`config.mk`:
```
export PLATFORM = ihp-sg13g2
export DESIGN_NAME = pulse_sched
export DESIGN_NICKNAME = d
export VERILOG_FILES = /design/src/rtl/pulse_sched_pkg.sv /design/src/rtl/pulse_sched_rr_arbiter.sv /design/src/rtl/pulse_sched.sv
export SDC_FILE = /design/constraint.sdc
export NUM_CORES = 1
export LEC_CHECK = 0
export ABC_AREA = 1
export BUFFER_PORTS_ARGS = -buffer_cell sg13g2_buf_4
export CAP_MARGIN = 30
export CORE_ASPECT_RATIO = 0.8
export CORE_MARGIN = 17
export CORE_UTILIZATION = 30
export DETAILED_ROUTE_END_ITERATION = 10
export GPL_TIMING_DRIVEN = 0
export PLACE_DENSITY = 0.64
export RECOVER_POWER = 50
export SLEW_MARGIN = 10
export SYNTH_ARGS = -nofsm -noshare
export SYNTH_HDL_FRONTEND = slang
export SYNTH_SLANG_ARGS = --single-unit
```
`constraint.sdc`:
```
create_clock -name clk_i -period 2.23 [get_ports clk_i]
set_input_delay 0.223 -clock clk_i [delete_from_list [all_inputs] [get_ports clk_i]]
set_output_delay 0.223 -clock clk_i [all_outputs]
set_load 0.02 [all_outputs]
```
`src/rtl/pulse_sched_pkg.sv`:
```
// Shared types and arbitration helpers for pulse_sched.
// Latency/backpressure: none (types and pure functions only).
package pulse_sched_pkg;

  typedef enum logic [1:0] {
    IDLE  = 2'd0,
    CHECK = 2'd1,
    RUN   = 2'd2,
    DRAIN = 2'd3
  } sched_state_t;

  // Distance of channel ch from the round-robin pointer, wrapping at n.
  function automatic int unsigned rr_dist(input int unsigned ch,
                                          input int unsigned ptr,
                                          input int unsigned n);
    return (ch + n - ptr) % n;
  endfunction

endpackage

```
`src/rtl/pulse_sched_rr_arbiter.sv`:
```
// One-hot arbiter: wrap-around round-robin from ptr_i, or lowest-index priority when
// PULSE_SCHED_FIXED_PRIO_EN is defined. Combinational, no backpressure.
module rr_arbiter
  import pulse_sched_pkg::*;
#(
  parameter int unsigned N_CH  = 4,
  parameter int unsigned PTR_W = 2
) (
  input  logic [N_CH-1:0]  req_i,
`ifndef PULSE_SCHED_FIXED_PRIO_EN
  input  logic [PTR_W-1:0] ptr_i,
`endif
  output logic [N_CH-1:0]  gnt_o
);

`ifdef PULSE_SCHED_FIXED_PRIO_EN
  always_comb begin
    gnt_o = '0;
    for (int c = int'(N_CH) - 1; c >= 0; c--) begin
      if (req_i[c]) begin
        gnt_o    = '0;
        gnt_o[c] = 1'b1;
      end
    end
  end
`else
  int unsigned best;

  // Keep the set requester closest to the pointer (strictly smaller distance wins).
  always_comb begin
    gnt_o = '0;
    best  = N_CH;
    for (int unsigned c = 0; c < N_CH; c++) begin
      if (req_i[c] && (rr_dist(c, 32'(ptr_i), N_CH) < best)) begin
        best     = rr_dist(c, 32'(ptr_i), N_CH);
        gnt_o    = '0;
        gnt_o[c] = 1'b1;
      end
    end
  end
`endif

endmodule

```
`src/rtl/pulse_sched.sv`:
```
// Shares one pulse_gen between N_CH requesters; req to first pg_start is 2 cycles, last strobe
// to done is remaining period + 2. en_i low freezes everything. PULSE_SCHED_FIXED_PRIO_EN selects fixed priority.
module pulse_sched
  import pulse_sched_pkg::*;
#(
  parameter int unsigned N_CH        = 4,
  parameter int unsigned CNTR_WIDTH  = 32,
  parameter int unsigned BURST_WIDTH = 8
) (
  input  logic                        clk_i,
  input  logic                        nrst_i,
  input  logic                        en_i,
  input  logic [N_CH-1:0]             req_i,
  input  logic [N_CH*CNTR_WIDTH-1:0]  ch_cntr_max_i,
  input  logic [N_CH*CNTR_WIDTH-1:0]  ch_cntr_low_i,
  input  logic [N_CH*BURST_WIDTH-1:0] ch_burst_i,
  output logic [N_CH-1:0]             gnt_o,
  output logic [N_CH-1:0]             done_o,
  output logic                        err_o,
  output logic                        pg_start_o,
  output logic [CNTR_WIDTH-1:0]       pg_cntr_max_o,
  output logic [CNTR_WIDTH-1:0]       pg_cntr_low_o,
  input  logic                        pg_start_strobe_i,
  input  logic                        pg_busy_i,
  output logic                        sched_busy_o
);

  localparam int unsigned PTR_W = $clog2(N_CH);

  sched_state_t           state_q, state_d;
  logic [N_CH-1:0]        gnt_q, gnt_d;
  logic [N_CH-1:0]        done_q, done_d;
  logic                   err_q, err_d;
  logic                   pg_start_q, pg_start_d;
  logic [CNTR_WIDTH-1:0]  pg_max_q, pg_max_d;
  logic [CNTR_WIDTH-1:0]  pg_low_q, pg_low_d;
  logic [CNTR_WIDTH-1:0]  lat_max_q, lat_max_d;
  logic [CNTR_WIDTH-1:0]  lat_low_q, lat_low_d;
  logic [BURST_WIDTH-1:0] lat_burst_q, lat_burst_d;
  logic [BURST_WIDTH-1:0] cnt_q, cnt_d;
  logic [BURST_WIDTH-1:0] cnt_inc;

  logic [N_CH-1:0]        arb_gnt;
  logic [CNTR_WIDTH-1:0]  sel_max, sel_low;
  logic [BURST_WIDTH-1:0] sel_burst;

`ifndef PULSE_SCHED_FIXED_PRIO_EN
  logic [PTR_W-1:0]       rr_ptr_q, rr_ptr_d;
  logic [PTR_W-1:0]       owner_q, owner_d;
  logic [PTR_W-1:0]       win_idx;

  rr_arbiter #(.N_CH(N_CH), .PTR_W(PTR_W)) u_arb (
    .req_i (req_i),
    .ptr_i (rr_ptr_q),
    .gnt_o (arb_gnt)
  );

  always_comb begin
    win_idx = '0;
    for (int unsigned c = 0; c < N_CH; c++) begin
      if (arb_gnt[c]) win_idx = PTR_W'(c);
    end
  end
`else
  rr_arbiter #(.N_CH(N_CH), .PTR_W(PTR_W)) u_arb (
    .req_i (req_i),
    .gnt_o (arb_gnt)
  );
`endif

  always_comb begin
    sel_max   = '0;
    sel_low   = '0;
    sel_burst = '0;
    for (int unsigned c = 0; c < N_CH; c++) begin
      if (arb_gnt[c]) begin
        sel_max   = ch_cntr_max_i[c*CNTR_WIDTH +: CNTR_WIDTH];
        sel_low   = ch_cntr_low_i[c*CNTR_WIDTH +: CNTR_WIDTH];
        sel_burst = ch_burst_i[c*BURST_WIDTH +: BURST_WIDTH];
      end
    end
  end

  assign cnt_inc = cnt_q + 1'b1;

  always_comb begin
    state_d     = state_q;
    gnt_d       = gnt_q;
    done_d      = '0;
    err_d       = 1'b0;
    pg_start_d  = pg_start_q;
    pg_max_d    = pg_max_q;
    pg_low_d    = pg_low_q;
    lat_max_d   = lat_max_q;
    lat_low_d   = lat_low_q;
    lat_burst_d = lat_burst_q;
    cnt_d       = cnt_q;
`ifndef PULSE_SCHED_FIXED_PRIO_EN
    rr_ptr_d    = rr_ptr_q;
    owner_d     = owner_q;
`endif
    case (state_q)
      IDLE: begin
        if (|req_i) begin
          gnt_d       = arb_gnt;
          lat_max_d   = sel_max;
          lat_low_d   = sel_low;
          lat_burst_d = sel_burst;
`ifndef PULSE_SCHED_FIXED_PRIO_EN
          owner_d     = win_idx;
`endif
          state_d     = CHECK;
        end
      end
      CHECK: begin
        if ((lat_burst_q == '0) || (lat_max_q == '0)) begin
          // Rejected requests never touch pulse_gen and do not advance the pointer.
          done_d  = gnt_q;
          err_d   = 1'b1;
          gnt_d   = '0;
          state_d = IDLE;
        end else begin
          pg_max_d   = lat_max_q;
          pg_low_d   = lat_low_q;
          pg_start_d = 1'b1;
          cnt_d      = '0;
          state_d    = RUN;
        end
      end
      RUN: begin
        if (pg_start_strobe_i) begin
          cnt_d = cnt_inc;
          if (cnt_inc == lat_burst_q) begin
            pg_start_d = 1'b0;
            state_d    = DRAIN;
          end
        end
      end
      DRAIN: begin
        if (!pg_busy_i) begin
          done_d  = gnt_q;
          gnt_d   = '0;
`ifndef PULSE_SCHED_FIXED_PRIO_EN
          rr_ptr_d = (owner_q == PTR_W'(N_CH - 1)) ? '0 : owner_q + 1'b1;
`endif
          state_d = IDLE;
        end
      end
      default: state_d = IDLE;
    endcase
  end

  always_ff @(posedge clk_i or negedge nrst_i) begin
    if (!nrst_i) begin
      state_q     <= IDLE;
      gnt_q       <= '0;
      done_q      <= '0;
      err_q       <= 1'b0;
      pg_start_q  <= 1'b0;
      pg_max_q    <= '0;
      pg_low_q    <= '0;
      lat_max_q   <= '0;
      lat_low_q   <= '0;
      lat_burst_q <= '0;
      cnt_q       <= '0;
`ifndef PULSE_SCHED_FIXED_PRIO_EN
      rr_ptr_q    <= '0;
      owner_q     <= '0;
`endif
    end else if (en_i) begin
      state_q     <= state_d;
      gnt_q       <= gnt_d;
      done_q      <= done_d;
      err_q       <= err_d;
      pg_start_q  <= pg_start_d;
      pg_max_q    <= pg_max_d;
      pg_low_q    <= pg_low_d;
      lat_max_q   <= lat_max_d;
      lat_low_q   <= lat_low_d;
      lat_burst_q <= lat_burst_d;
      cnt_q       <= cnt_d;
`ifndef PULSE_SCHED_FIXED_PRIO_EN
      rr_ptr_q    <= rr_ptr_d;
      owner_q     <= owner_d;
`endif
    end
  end

  assign gnt_o         = gnt_q;
  assign done_o        = done_q;
  assign err_o         = err_q;
  assign pg_start_o    = pg_start_q;
  assign pg_cntr_max_o = pg_max_q;
  assign pg_cntr_low_o = pg_low_q;
  assign sched_busy_o  = (state_q != IDLE);

endmodule

```
**Yosys cells after proc, flatten, opt, wreduce, memory -nomap -nowiden**

Cells that the tools add are included.

- $add $sub $neg: 6
- $mul: 0
- Divide/modulo/power cells: 0
- Order comparisons: 4
- Eq/ne operators: 11
- Shift-type cells: 0
- Mux-type cells: 45
- Bitwise logic cells: 2
- Reduce and logical (&&, ||, !) cells: 19

Operator list:

| kind | number |
|---|---|
| two-way mux 32 bit | 8 |
| two-way mux 8 bit | 6 |
| zero test 32 bit | 1 |
| two-way mux 4 bit | 6 |
| two-way mux 2 bit | 9 |
| case mux 8 bit (2 select lines) | 1 |
| AND reduction 5 bit | 3 |
| two-way mux 3 bit | 4 |
| != test 2 bit (second input constant) | 6 |
| case mux 4 bit (3 select lines) | 1 |
| < comparator 2 x 3 -> 1 bit | 3 |
| AND reduction 3 bit | 3 |
| adder 8 x 1 -> 8 bit (second input constant) | 1 |
| equality test 8 bit | 1 |
| zero test 8 bit | 1 |
| case mux 2 bit (4 select lines) | 1 |
| case mux 4 bit (2 select lines) | 1 |
| two-way mux 1 bit | 7 |
| equality test 2 bit (second input constant) | 3 |
| logical AND 1 bit | 4 |
| AND reduction 4 bit | 1 |
| nonzero test 2 bit | 2 |
| OR reduction 4 bit | 1 |
| subtractor 1 x 2 -> 2 bit (first input constant) | 2 |
| other kinds (9) | 11 |

- Register bits: 160
- Latch bits: 0
- Memory bits (writable): 0
- ROM bits: 0
- Input port bits: 297
- Output and inout bits: 75
- Word-level logic and storage cells: 100
- Memories: 0

**Longest topological paths before layout**

Gate-level depths: netlist of run 1.

- Word-level depth: 17
- Gate-level depth with buffers: 16
- Depth with buffers taken out: 15

**Hierarchy**

From an unflattened synthesis of run 1, not the netlist that was laid out.

- Cells, all modules: 1054
- Area total of the unflattened synthesis: 15404.2 sq um

By module, submodules not included:

| module | times used | cells an instance | area each (sq um) |
|---|---|---|---|
| pulse_sched | 1 | 1031 | 15182.9 |
| rr_arbiter | 1 | 23 | 221.4 |

**Worst setup path before layout of run 1**

No wires, ideal clock.

- Path kind: reg2reg
- From: register cnt_q[0]
- To: register pg_start_q (netlist: pg_start_o)
- Arrival time: 1146 ps
- Setup slack: 964 ps
- Stages on the path, launching flop included: 14
- Path buffers: 1
- Clock period less this slack: 1266 ps
- Path through: dfrbpq_1 -> buf_16 -> nand3_1 -> nor2_2 -> nand3_1 -> nand2_1 -> nand2_2 -> xnor2_1 -> nor2_2 -> nand2_2 -> nand2_2 -> nand2_2 -> nand2_2 -> nand2_2

- Word-level cells in the longest chain between the ends: 4

Ends and longest elaborated chain:

| item | line | text |
|---|---|---|
| start: declaration | pulse_sched.sv:40 | `logic [BURST_WIDTH-1:0] cnt_q, cnt_d;` |
| start signal: assignment | pulse_sched.sv:181 | `cnt_q <= cnt_d;` |
| adder 8 x 1 -> 8 bit | pulse_sched.sv:84 | `assign cnt_inc = cnt_q + 1'b1;` |
| equality test 8 bit | pulse_sched.sv:133 | `if (cnt_inc == lat_burst_q) begin` |
| != test 2 bit (no line) | n/a |  |
| AND reduction 5 bit (no line) | n/a |  |
| end signal: assignment | pulse_sched.sv:175 | `pg_start_q <= pg_start_d;` |
| end: declaration | pulse_sched.sv:34 | `logic pg_start_q, pg_start_d;` |

Every way passes these cells.
A chain may end at the register's enable or synchronous reset.

**Worst setup path after layout of run 1**

- From: register lat_max_q[6]
- To: register pg_low_q[2] (netlist: pg_cntr_low_o[2])

- Word-level cells in the longest chain between the ends: 4

Ends and longest elaborated chain:

| item | line | text |
|---|---|---|
| start: declaration | pulse_sched.sv:37 | `logic [CNTR_WIDTH-1:0] lat_max_q, lat_max_d;` |
| start signal: assignment | pulse_sched.sv:178 | `lat_max_q <= lat_max_d;` |
| zero test 32 bit | pulse_sched.sv:116 | `if ((lat_burst_q == '0) \|\| (lat_max_q == '0)) begin` |
| logical OR 1 bit | pulse_sched.sv:116 |  |
| NOT 1 bit (no line) | n/a |  |
| AND reduction 3 bit (no line) | n/a |  |
| end signal: assignment | pulse_sched.sv:177 | `pg_low_q <= pg_low_d;` |
| end: declaration | pulse_sched.sv:36 | `logic [CNTR_WIDTH-1:0] pg_low_q, pg_low_d;` |

Every way passes these cells.

==> results of run 1 <==
-- state kept, by name, summed over array words and instances, names as in the netlist, 4 cells and up --
| name | count |
|---|---|
| gnt_o | 4 |
| lat_max_q | 32 |
| pg_cntr_max_o | 32 |
| pg_cntr_low_o | 32 |
| lat_low_q | 32 |
| cnt_q | 8 |
| lat_burst_q | 8 |
| done_o | 4 |
-- worst min path at each step --
stage / from / to / slack (ns) / cells after the start
after floorplan: lat_low_q[11] / lat_low_q[11] / 0.27 / 2
after global placement: pg_cntr_low_o[11] / pg_cntr_low_o[11] / 0.28 / 2
after detailed placement: pg_start_o / pg_start_o / 0.28 / 2
after CTS: ch_cntr_max_i[71] / lat_max_q[7] / 0.04 / 3
after global routing: ch_cntr_low_i[70] / lat_low_q[6] / 0.02 / 3
final: ch_cntr_low_i[70] / lat_low_q[6] / 0.07 / 3
-- cells in the final DEF (no fill, tap or decap), types with 35 or more instances in the layout --
| master | n |
|---|---|
| mux2_1 | 40 |
| dfrbpq_1 | 160 |
| o21ai_1 | 40 |
| buf_8 | 35 |
| nand3_1 | 44 |
| nor2_1 | 70 |
| nor2b_1 | 74 |
| nand2_1 | 138 |
| buf_1 | 173 |
| inv_1 | 58 |
| a221oi_1 | 52 |
| buf_4 | 309 |
| a21oi_1 | 147 |
-- layer usage --
| metal | track usage (%) | vias to the layer above |
|---|---|---|
| Metal5 | 0 | - |
| Metal4 | 0.09068 | 2 |
| Metal3 | 17.53 | 110 |
| Metal2 | 22.52 | 4012 |
| Metal1 | - | 4333 |
-- metrics by stage --
stage	hold slack, ns	setup WS, ns
6_report	0.06763	0.2169
3_3_place_gp	0.2809	0.3796
2_1_floorplan	0.2714	0.9644
5_1_grt	0.02340	0.01935
4_1_cts	0.04488	0.01539
3_5_place_dp	0.2826	-0.03473
-- worst max-delay path, delay by kind of cell (launching register included) --
family | cells | cell delay [ns]
buf+inv | 5 | 0.70
flops | 1 | 0.19
mux | 1 | 0.20
simple gates | 6 | 0.80
-- cell families (layout without fill, tap and decap cells) --
family,Yosys count,after routing,synth area share (%)
compound gates,240,240,16.37
xor+xnor,4,4,0.3860
buf+inv,121,628,6.634
flops,160,160,52.10
mux,40,40,4.825
simple gates,362,362,19.68
-- where the power goes --
| group | switching, uW | internal (uW) | total (uW) |
|---|---|---|---|
| clock | 989 | 2130 | 3120 |
| combinational | 2080 | 1480 | 3560 |
| sequential | 504 | 5700 | 6210 |
-- layout make-up --
cell class	instances	area, um2	share of cell area (%)
sequential	160	7838	35.58
clock buffer	49	1504	6.828
buffer	61	656.8	2.981
multi-input combinational	646	6207	28.17
inverter	60	333.9	1.515
timing repair buffer	458	5490	24.92
-- what timing repair did --
action,4_1_cts,5_1_grt
setup buffers,0,0
gates resized for setup,3,3
gates cloned,0,0
endpoints found under the hold margin,0,0
pin swaps,0,0
endpoints found under the setup margin,19,44
==> summary.txt, run 1 <==
Setup path
  – R2R setup slack: between 0.2 and 0.25 ns
  – Crit path capture type: register
  – Arrival time at the worst endpoint: roughly 2.3 ns
  – R2R cell count: 12
  – RR Startpoint: lat_max_q[6]
  – Critical path required time: ~2.5 ns
  – Critical path launch point: lat_max_q[6]
  – Max stage delay cell, worst path: mux2_1
  – Max incr delay on CP: ~0.20 ns
  – FF-to-FF End: pg_cntr_low_o[2]
  – Max FO, Critical Path: 8
  – WS Path Type: reg2reg
  – Cell mode on critical path: buf_2
  – Worst-path cell chain: inv_1, nand4_1, nor2_1, nand3_1, nor2_1, nor3_1, nand2_1, buf_2, buf_2, buf_2, buf_2, mux2_1
  – Crit start category: register
  – Crit path capture: pg_cntr_low_o[2]

Timing
  – Tcrit/Tclk final: around 90%
  – Peak Freq: approximately 500 MHz
  – TNS Setup: 0 ns
  – Slew @ Worst Pin: between 0.7 and 0.8 ns
  – Min cycle time layout: ~2 ns
  – Final Skew: 0.009908 ns
  – Final Max Tran Viols: 0
  – # setup viols final: 0
  – Unrepaired setup endpoints after global routing: no
  – Max-fanout violation count: 1
  – Final Hold Fails: 0
  – Slew HR: between 60% and 70%

Worst hold path
  – Worst min path class: in2reg

Floorplan
  – Die width: about 280 um
  – Die height: 234.3 um
  – Tap cell count: 0
  – FP Rows: 52
  – Core ar.: roughly 50000 um2
  – # IOs: approximately 370
  – Initial Util: between 30% and 40%
  – Die area: ~67000 um2

Global route
  – Initial antenna violation count: 0
  – Largest net degree at the start of global routing: 17
  – GRT overflow: 0
  – Vias in the first global route: about 9300
  – Tot GR Track Use: about a tenth
  – First-pass GRT wire length: 73490 um

Synth
  – Top cell type's share of synthesized area: a little over half
  – Synth Cell Area: 15040 um2
  – Sequential element share of the synthesized area: 52.10%
  – Synth area leaders: dfrbpq_1 (52%), a21oi_1 (8.9%), nand2_1 (6.7%)
  – Cells after Synth: between 900 and 1000
  – Most frequent cell after synthesis: dfrbpq_1
  – Synth area leader: dfrbpq_1
  – Syn_nets: around 1200
  – Avg Inst Size Synth: approximately 16 um2
  – Commonest cells post-synth: dfrbpq_1 (160), a21oi_1 (147), nand2_1 (138)
  – Yosys cell types: 28
  – Number of synthesized register bits: 160
  – Synth warnings: 1
  – Ys flop type: dfrbpq_1

Pwr
  – Leakage Power: 1.861 uW
  – Max IR drop VDD: about 5.6 mV
  – PD cells: 584.8 nW/um2
  – Pwr Total: ~13000 uW

Clock network
  – Worst-Skew Late Latency: ~0.37 ns
  – Clock transition at path regs: 0.03 ns
  – H-tree depth: 5
  – CTS tree: done
  – CTS buffer count: 49
  – Number of hold buffers added after cts: 0
  – Longest Clk Path Bufs: 3
  – Sink Count: 160
  – Clk root buf: buf_8

Place
  – Post-DP Area: 21060 um2
  – DP HPWL: 43110 um
  – Routability cong.: between 0.6 and 0.7
  – # placed instances: 1385
  – PortBufs: ~370

Drt
  – Metal3 WL: around 25000 um
  – Initial DRT Pass Iterations: 4
  – Wire length on Metal4: around 600 um
  – Vias per inst: 5.897
  – Residual DRC: 0
  – DR vias: between 8000 and 9000
  – Antenna Nets Post-Route: 0
  – Initial drt markers: about 360
  – Final wirelength: just over 50000 um
  – Max Used Layer: Metal5
  – Wire length per cell: approximately 36 um
  – Wl on Metal2: between 20000 and 30000 um

Layout
  – Share of cells above drive strength 1: between 20% and 30%
  – Final instance area: about 22000 um2
  – Post-route insts no fill: ~1400
  – Fillers: roughly 3000
  – Area grow syn2layout: 46.45%
  – Final Util: between 40 and 50%
  – Ant diodes: 0
  – Nets: approximately 1700

Run status
  – Failing checks: fanout limit
  – Status: finished, violations left

Job
  – MaxCap Viol Count: 0
Power figures use the tool's default switching activity.
==> inputs of run 2 (changes only) <==
--- a/config.mk
+++ b/config.mk
@@ -13,9 +13,11 @@
 export CORE_UTILIZATION = 30
 export DETAILED_ROUTE_END_ITERATION = 10
 export GPL_TIMING_DRIVEN = 0
+export MAX_ROUTING_LAYER = Metal4
 export PLACE_DENSITY = 0.64
 export RECOVER_POWER = 50
 export SLEW_MARGIN = 10
 export SYNTH_ARGS = -nofsm -noshare
 export SYNTH_HDL_FRONTEND = slang
+export SYNTH_HIERARCHICAL = 1
 export SYNTH_SLANG_ARGS = --single-unit
==> run 2 against run 1 <==
  * The flow still finishes with violations (fanout limit)
  * Clock skew shrank 0.0048 ns
  * Non-clock buffer count grew 25
  * Sequential power shrank 2%
  * Clock power is essentially flat
  * First-iteration DRC count grew 41%
  * Sequential share of layout area shrank 0.95 points
  * Sequential cell count is the same
  * Combinational power grew 10%
  * Worst setup slack lost 0.022 ns
  * Core utilization shrank 0.15 points
  * Total power grew 1.7%
  * Via count grew 8.5%
==> summary.txt, run 2 <==
Run status
  – Status: finished, violations left
  – Failing checks: fanout limit

Floorplan
  – Tap cell count: 0 (unchanged)
  – Initial Util: 30.40% (-0.20 points)
  – Die height: 236.7 um (+1.0%)
  – FP Rows: 53 (+1.9%)
  – Die width: 287.4 um (+1.1%)
  – # IOs: 372 (unchanged)
  – Die area: 68020 um2 (+2.1%)
  – Core ar.: 50680 um2 (+3.1%)

Layout
  – Fillers: 3128 (+4.5%)
  – Commonest non-fill, non-tap cell in the layout: buf_4
  – Most frequent cells in the layout: buf_4 (304), buf_1 (194), nand2_1 (179)
  – Share of cells above drive strength 1: 26.72% (-1.8 points)
  – Register Area: 7838 um2 (unchanged)
  – Ant diodes: 0 (unchanged)
  – Nets: 1871 (+8.0%)
  – Area grow syn2layout: 46.92%
  – Multi-input gate area: 6474 um2 (+4.3%)

Timing
  – Setup ws final: 0.1945 ns (-0.02244 ns)
  – Final Max Tran Viols: 0 (unchanged)
  – Unrepaired setup endpoints after global routing: no
  – Min cycle time layout: 2.035 ns (+0.02244 ns)
  – # setup viols final: 0 (unchanged)
  – Final Skew: 0.005059 ns (-0.004849 ns)
  – Tcrit/Tclk final: 91.28% (+1.0 points)
  – Peak Freq: 491.3 MHz (-1.1%)
  – Slew @ Worst Pin: 0.7726 ns (-0.001073 ns)
  – TNS Setup: 0 ns (unchanged)
  – Max-fanout violation count: 1 (unchanged)
  – Hold slack final: 0.07108 ns (+0.003457 ns)
  – Final Hold Fails: 0 (unchanged)
  – Slew HR: 69.19% (about the same)

Synth
  – Cells after Synth: 1054 (+14%)
  – Synth warnings: 4 (+3)
  – Avg Inst Size Synth: 14.62 um2 (-9.9%)
  – Sequential element share of the synthesized area: 50.88% (-1.2 points)
  – Top cell type's share of synthesized area: 50.88% (-1.2 points)
  – Synth Cell Area: 15410 um2 (+2.4%)
  – Yosys cell types: 28 (unchanged)
  – Most frequent cell after synthesis: nand2_1
  – Syn_nets: 1351 (+10%)
  – Synth area leader: dfrbpq_1
  – Number of synthesized register bits: 160 (unchanged)
  – Ys flop type: dfrbpq_1
  – Commonest cells post-synth: nand2_1 (179), dfrbpq_1 (160), o21ai_1 (119)
  – Synth area leaders: dfrbpq_1 (51%), nand2_1 (8.4%), o21ai_1 (7.0%)

Setup path
  – FF-to-FF End: lat_max_q[15]
  – Crit path capture type: register
  – Critical path launch point: en_i
  – R2R setup slack: 0.24 ns (+0.02 ns)
  – Max FO, Critical Path: 8 (unchanged)
  – R2R cell count: 18 (+6)
  – RR Startpoint: rr_ptr_q[1]
  – Arrival time at the worst endpoint: 2.26 ns (about the same)
  – WS Path Type: in2reg
  – Crit start category: primary input
  – Critical path required time: 2.45 ns (-0.03 ns)

Clock network
  – Clock transition at path regs: 0.03 ns (about the same)
  – Sink Count: 160 (unchanged)
  – Clk root buf: buf_8
  – Longest Clk Path Bufs: 3 (unchanged)
  – Worst-Skew Late Latency: 0.36 ns (about the same)
  – CTS tree: done
  – CTS buffer count: 49 (unchanged)
  – Post-CTS Setup Inserts: 0 (unchanged)
  – H-tree depth: 5 (unchanged)

Place
  – PortBufs: 370 (-0.27%)
  – Routability cong.: 0.7557 (+24%)
  – DP HPWL: 47590 um (+10%)
  – Pre-CTS worst setup slack: -0.6255 ns (-0.5908 ns)

Drt
  – DR vias: 9172 (+8.5%)
  – Antenna Nets Post-Route: 0 (unchanged)
  – Vias per inst: 5.835 (-1.1%)
  – Final wirelength: 56490 um (+11%)
  – Initial drt markers: 505 (+41%)
  – Initial DRT Pass Iterations: 6 (+2)
  – Wire length per cell: 35.93 um (+0.89%)
  – Residual DRC: 0 (unchanged)

Global route
  – Tot GR Track Use: 14.64% (+4.7 points)
  – GRT overflow: 0 (unchanged)
  – Largest net degree at the start of global routing: 17 (unchanged)
  – Vias in the first global route: 9902 (+6.4%)
  – Initial antenna violation count: 0 (unchanged)
  – First-pass GRT wire length: 79220 um (+7.8%)

Pwr
  – Max IR drop VDD: 20.28 mV (+260%)
  – PD cells: 579.0 nW/um2 (-0.98%)
  – Leakage Power: 1.916 uW (+2.9%)

Worst hold path
  – Hold Crit Endpoint: lat_low_q[30]
  – Worst hold stages: 3 (unchanged)
  – Worst min path class: in2reg
  – Worst min-delay path startpoint: ch_cntr_low_i[126]

Job
  – MaxCap Viol Count: 0 (unchanged)
## run 2: metal layers
layer / wire length (um) / track usage (%) / vias to the layer above
Metal5: 0 / - / -
Metal4: 1051 / 0.01907 / 0
Metal3: 27120 / 18.54 / 140
Metal2: 28320 / 24.32 / 4294
Metal1: - / - / 4738
## run 2: critical path: stages
cell and delay [ns]:
dlygate4sd3_1 0.38, buf_8 0.09, buf_1 0.14, inv_1 0.18, nor2_1 0.07, nand2_1 0.05, buf_1 0.16, buf_2 0.14
buf_1 0.23, buf_1 0.20, buf_1 0.22, a21oi_1 0.07, a22oi_1 0.10
## run 2: layout make-up
class                           count  area share (%)
Sequential cell                   160           34.63
Multi-Input combinational cell    730           28.60
Timing Repair Buffer              469           25.18
Clock buffer                       49           6.645
Buffer                             75           2.757
Inverter                           89           2.196
## run 2: what timing repair did
action,in CTS,in global routing
endpoints found under the hold margin,1,0
endpoints found under the setup margin,68,102
gates resized for setup,19,32
hold buffers,1,0
pin swaps,0,0
## run 2: cells by family (layout without fill, tap and decap cells)
kind of cell | after synthesis | in the layout | synth area share, %
mux | 1 | 1 | 0.1178
flops | 160 | 160 | 50.88
simple gates | 426 | 426 | 22.64
xor+xnor | 5 | 5 | 0.4711
compound gates | 298 | 298 | 18.70
buf+inv | 164 | 682 | 7.185
## run 2: metrics by stage
step                cell area [um2]  instances  power, uW  util, %
global placement              20780       1424      10020    41.00
detailed placement            21490       1522      10330    42.40
floorplan                     15410       1054       8115        -
global route                  22640       1572      13780    44.67
finish                        22640       1572      13110    44.67
CTS                           23060       1572      13470    45.50
## run 2: power by group
| group | switching, uW | total, uW | internal [uW] |
|---|---|---|---|
| registers | 401 | 6060 | 5660 |
| clock network | 988 | 3110 | 2130 |
| logic | 2500 | 3930 | 1430 |
| total | 3890 | 13100 | 9220 |
## run 2: worst max path at each step
stage / to / slack (ns) / depth (start not counted)
after global routing: lat_low_q[27] / 0.009 / 17
after detailed placement: lat_max_q[23] / -0.63 / 17
final: lat_low_q[17] / 0.19 / 13
after floorplan: lat_low_q[23] / 0.73 / 15
after CTS: lat_low_q[26] / 0.03 / 17
after global placement: lat_max_q[15] / -0.13 / 14
==> inputs of run 3 (changes only) <==
--- a/config.mk
+++ b/config.mk
@@ -6,15 +6,15 @@
 export NUM_CORES = 1
 export LEC_CHECK = 0
 export ABC_AREA = 1
-export BUFFER_PORTS_ARGS = -buffer_cell sg13g2_buf_4
+export BUFFER_PORTS_ARGS = -buffer_cell sg13g2_buf_2
 export CAP_MARGIN = 30
 export CORE_ASPECT_RATIO = 0.8
 export CORE_MARGIN = 17
-export CORE_UTILIZATION = 30
+export CORE_UTILIZATION = 50
 export DETAILED_ROUTE_END_ITERATION = 10
 export GPL_TIMING_DRIVEN = 0
 export MAX_ROUTING_LAYER = Metal4
-export PLACE_DENSITY = 0.64
+export PLACE_DENSITY = 0.93
 export RECOVER_POWER = 50
 export SLEW_MARGIN = 10
 export SYNTH_ARGS = -nofsm -noshare
==> run 3 against run 2 <==
  * Worst setup slack worse by 0.012 ns
  * Sequential share of layout area is 2.6 points higher
  * The flow still finishes with violations (fanout limit)
  * Combinational power is 3% lower
  * Sequential power hardly changed
  * Design area is 7.0% lower
  * Register-to-register slack worse by 0.06 ns
  * Core utilization is 25 points higher
  * Die area is 35% lower
  * Hold slack better by 0.012 ns
  * Sequential cell count stayed put
  * Critical path depth is 6 higher
  * Count of clock-buffer cells in the layout stayed put
  * Critical path type is now reg2reg
==> summary.txt, run 3 (synthesis gave the netlist of run 2 again) <==
Pwr
  – Switching pwr: 3837 uW (-1.3%)
  – Seq pwr share: 46.8% (+0.5 points)
  – Max IR drop VDD: 13.92 mV (-31%)
  – Clock power share: 23.8% (about the same)
  – Comb pwr share: 29.4% (-0.6 points)
  – Pwr Total: 12980 uW (-1.0%)
  – Leakage Power: 0.7379 uW (-61%)
  – PD cells: 616.3 nW/um2 (+6.4%)
  – Switching part of the total: 29.58% (-0.081 points)
  – Internal power: 9137 uW (-0.88%)

Layout
  – Ant diodes: 0 (unchanged)
  – Register Area: 7838 um2 (unchanged)
  – Nets: 1873 (+0.11%)
  – Share of cells above drive strength 1: 27.83% (+1.1 points)
  – Area grow syn2layout: 36.63%
  – Most frequent cells in the layout: buf_2 (353), nand2_1 (179), buf_1 (178)
  – Multi-input gate area: 6463 um2 (-0.17%)
  – Commonest non-fill, non-tap cell in the layout: buf_2
  – Fillers: 1477 (-53%)
  – Final Util: 69.36% (+25 points)

Timing
  – Final Max Tran Viols: 0 (unchanged)
  – Peak Freq: 488.4 MHz (-0.59%)
  – Slew @ Worst Pin: 0.7215 ns (-0.05108 ns)
  – Hold slack final: 0.08324 ns (+0.01215 ns)
  – Unrepaired setup endpoints after global routing: no
  – Final Skew: 0.006232 ns (+0.001174 ns)
  – Max-fanout violation count: 1 (unchanged)
  – Final Hold Fails: 0 (unchanged)
  – Slew HR: 71.23% (+2.0 points)
  – TNS Setup: 0 ns (unchanged)
  – Min cycle time layout: 2.048 ns (+0.01208 ns)
  – Tcrit/Tclk final: 91.82% (+0.54 points)
  – # setup viols final: 0 (unchanged)

Floorplan
  – Tap cell count: 0 (unchanged)
  – Core ar.: 30350 um2 (-40%)
  – Die height: 191.0 um (-19%)
  – # IOs: 372 (unchanged)
  – Initial Util: 50.77% (+20 points)
  – FP Rows: 41 (-23%)
  – Die width: 230.3 um (-20%)
  – Die area: 43980 um2 (-35%)

Global route
  – First-pass GRT wire length: 72110 um (-9.0%)
  – GRT overflow: 0 (unchanged)
  – Tot GR Track Use: 20.02% (+5.4 points)
  – Initial antenna violation count: 0 (unchanged)
  – Vias in the first global route: 9591 (-3.1%)
  – Largest net degree at the start of global routing: 17 (unchanged)

Run status
  – Failing checks: fanout limit
  – Status: finished, violations left

Drt
  – Wire length per cell: 31.76 um (-12%)
  – DR vias: 9591 (+4.6%)
  – Vias per inst: 6.093 (+4.4%)
  – Initial DRT Pass Iterations: 5 (-1)
  – Antenna Nets Post-Route: 0 (unchanged)
  – Initial drt markers: 690 (+37%)
  – Residual DRC: 0 (unchanged)
  – Final wirelength: 49990 um (-11%)

Setup path
  – Arrival time at the worst endpoint: 2.28 ns (+0.02 ns)
  – Max FO, Critical Path: 8 (unchanged)
  – Crit path capture type: register
  – WS Path Type: reg2reg
  – R2R setup slack: 0.18 ns (-0.06 ns)
  – Critical path required time: 2.47 ns (+0.02 ns)
  – Crit start category: register

Clock network
  – Sink Count: 160 (unchanged)
  – CTS buffer count: 49 (unchanged)
  – Worst-Skew Late Latency: 0.37 ns (about the same)
  – H-tree depth: 5 (unchanged)
  – Clk root buf: buf_8
  – CTS tree: done
  – Longest Clk Path Bufs: 3 (unchanged)
  – Clock transition at path regs: 0.03 ns (about the same)

Worst hold path
  – Worst min path class: in2reg

Place
  – Routability cong.: 0.7620 (+0.83%)
  – PortBufs: 370 (unchanged)
  – DP HPWL: 41270 um (-13%)

Job
  – MaxCap Viol Count: 0 (unchanged)
-- run 3: cell types whose count changed in the layout (fill, tap and decap cells not counted) --
cell,change
nor4_2,-1
buf_2,+314
nor4_1,+1
buf_1,-16
dlygate4sd2_1,-1
buf_8,-1
buf_4,-294
-- run 3: critical path, cell delays in order (launching register included) --
cell and delay [ns]:
dfrbpq_1 0.24, inv_4 0.05, nand2_2 0.04, nand2_2 0.05, nand2_2 0.03, nand2_2 0.04, nand2_2 0.06, nand3_1 0.09
nand2_2 0.07, and2_1 0.09, buf_1 0.11, nor2_1 0.07, nand3_1 0.05, buf_1 0.12, buf_2 0.17, buf_1 0.16
buf_2 0.16, nor2b_1 0.05, nor3_1 0.17, a21oi_1 0.07
-- run 3: final cells by class --
class / count / share of cell area, %
clock buffer: 49 / 7.145
timing repair buffer: 471 / 19.63
buffer: 75 / 2.930
multi-input combinational: 730 / 30.70
inverter: 89 / 2.361
sequential: 160 / 37.23
-- run 3: repair_timing --
action / in CTS / in global routing
resized for setup: 11 / 27
hold endpoints to repair: 1 / 0
setup buffers: 0 / 0
hold buffers: 1 / 0
gates cloned: 0 / 0
pin swaps: 0 / 1
setup endpoints to repair: 41 / 70
-- run 3: layer usage --
metal	track usage, %	wire length [um]	up-vias
Metal2	34.05	23640	4441
Metal1	-	-	4739
Metal5	-	0	-
Metal4	0.4346	2838	0
Metal3	24.45	23520	411
-- run 3: path summary, 6_finish.rpt --
path | startpoint | end | depth (start not counted)
worst max-delay path | rr_ptr_q[1] | lat_low_q[11] | 19
worst min-delay path | ch_cntr_low_i[98] | lat_low_q[2] | 3
worst max register to register | rr_ptr_q[1] | lat_low_q[11] | 19
worst min register to register | pg_cntr_low_o[31] | pg_cntr_low_o[31] | 2
max in group asynchronous | nrst_i | pg_cntr_max_o[11] | 5
min in group asynchronous | nrst_i | pg_cntr_low_o[6] | 3
-- run 3: power by group through the flow --
stage          Combinational (uW)  Clock [uW]  Sequential [uW]
2_1_floorplan                1810           0             6310
3_3_place_gp                 3390           0             6070
3_5_place_dp                 3730           0             6100
4_1_cts                      3780        3080             6080
5_1_grt                      4180        3210             6150
6_report                     3810        3090             6080
-- run 3: through the flow --
stage               instances  setup WS [ns]  cell area (um2)
finish                   1574         0.1824            21050
global route             1574       0.004602            21050
CTS                      1572        0.01811            21020
detailed placement       1522        -0.4296            19480
global placement         1424        -0.1795            18760
floorplan                1054         0.7286            15410
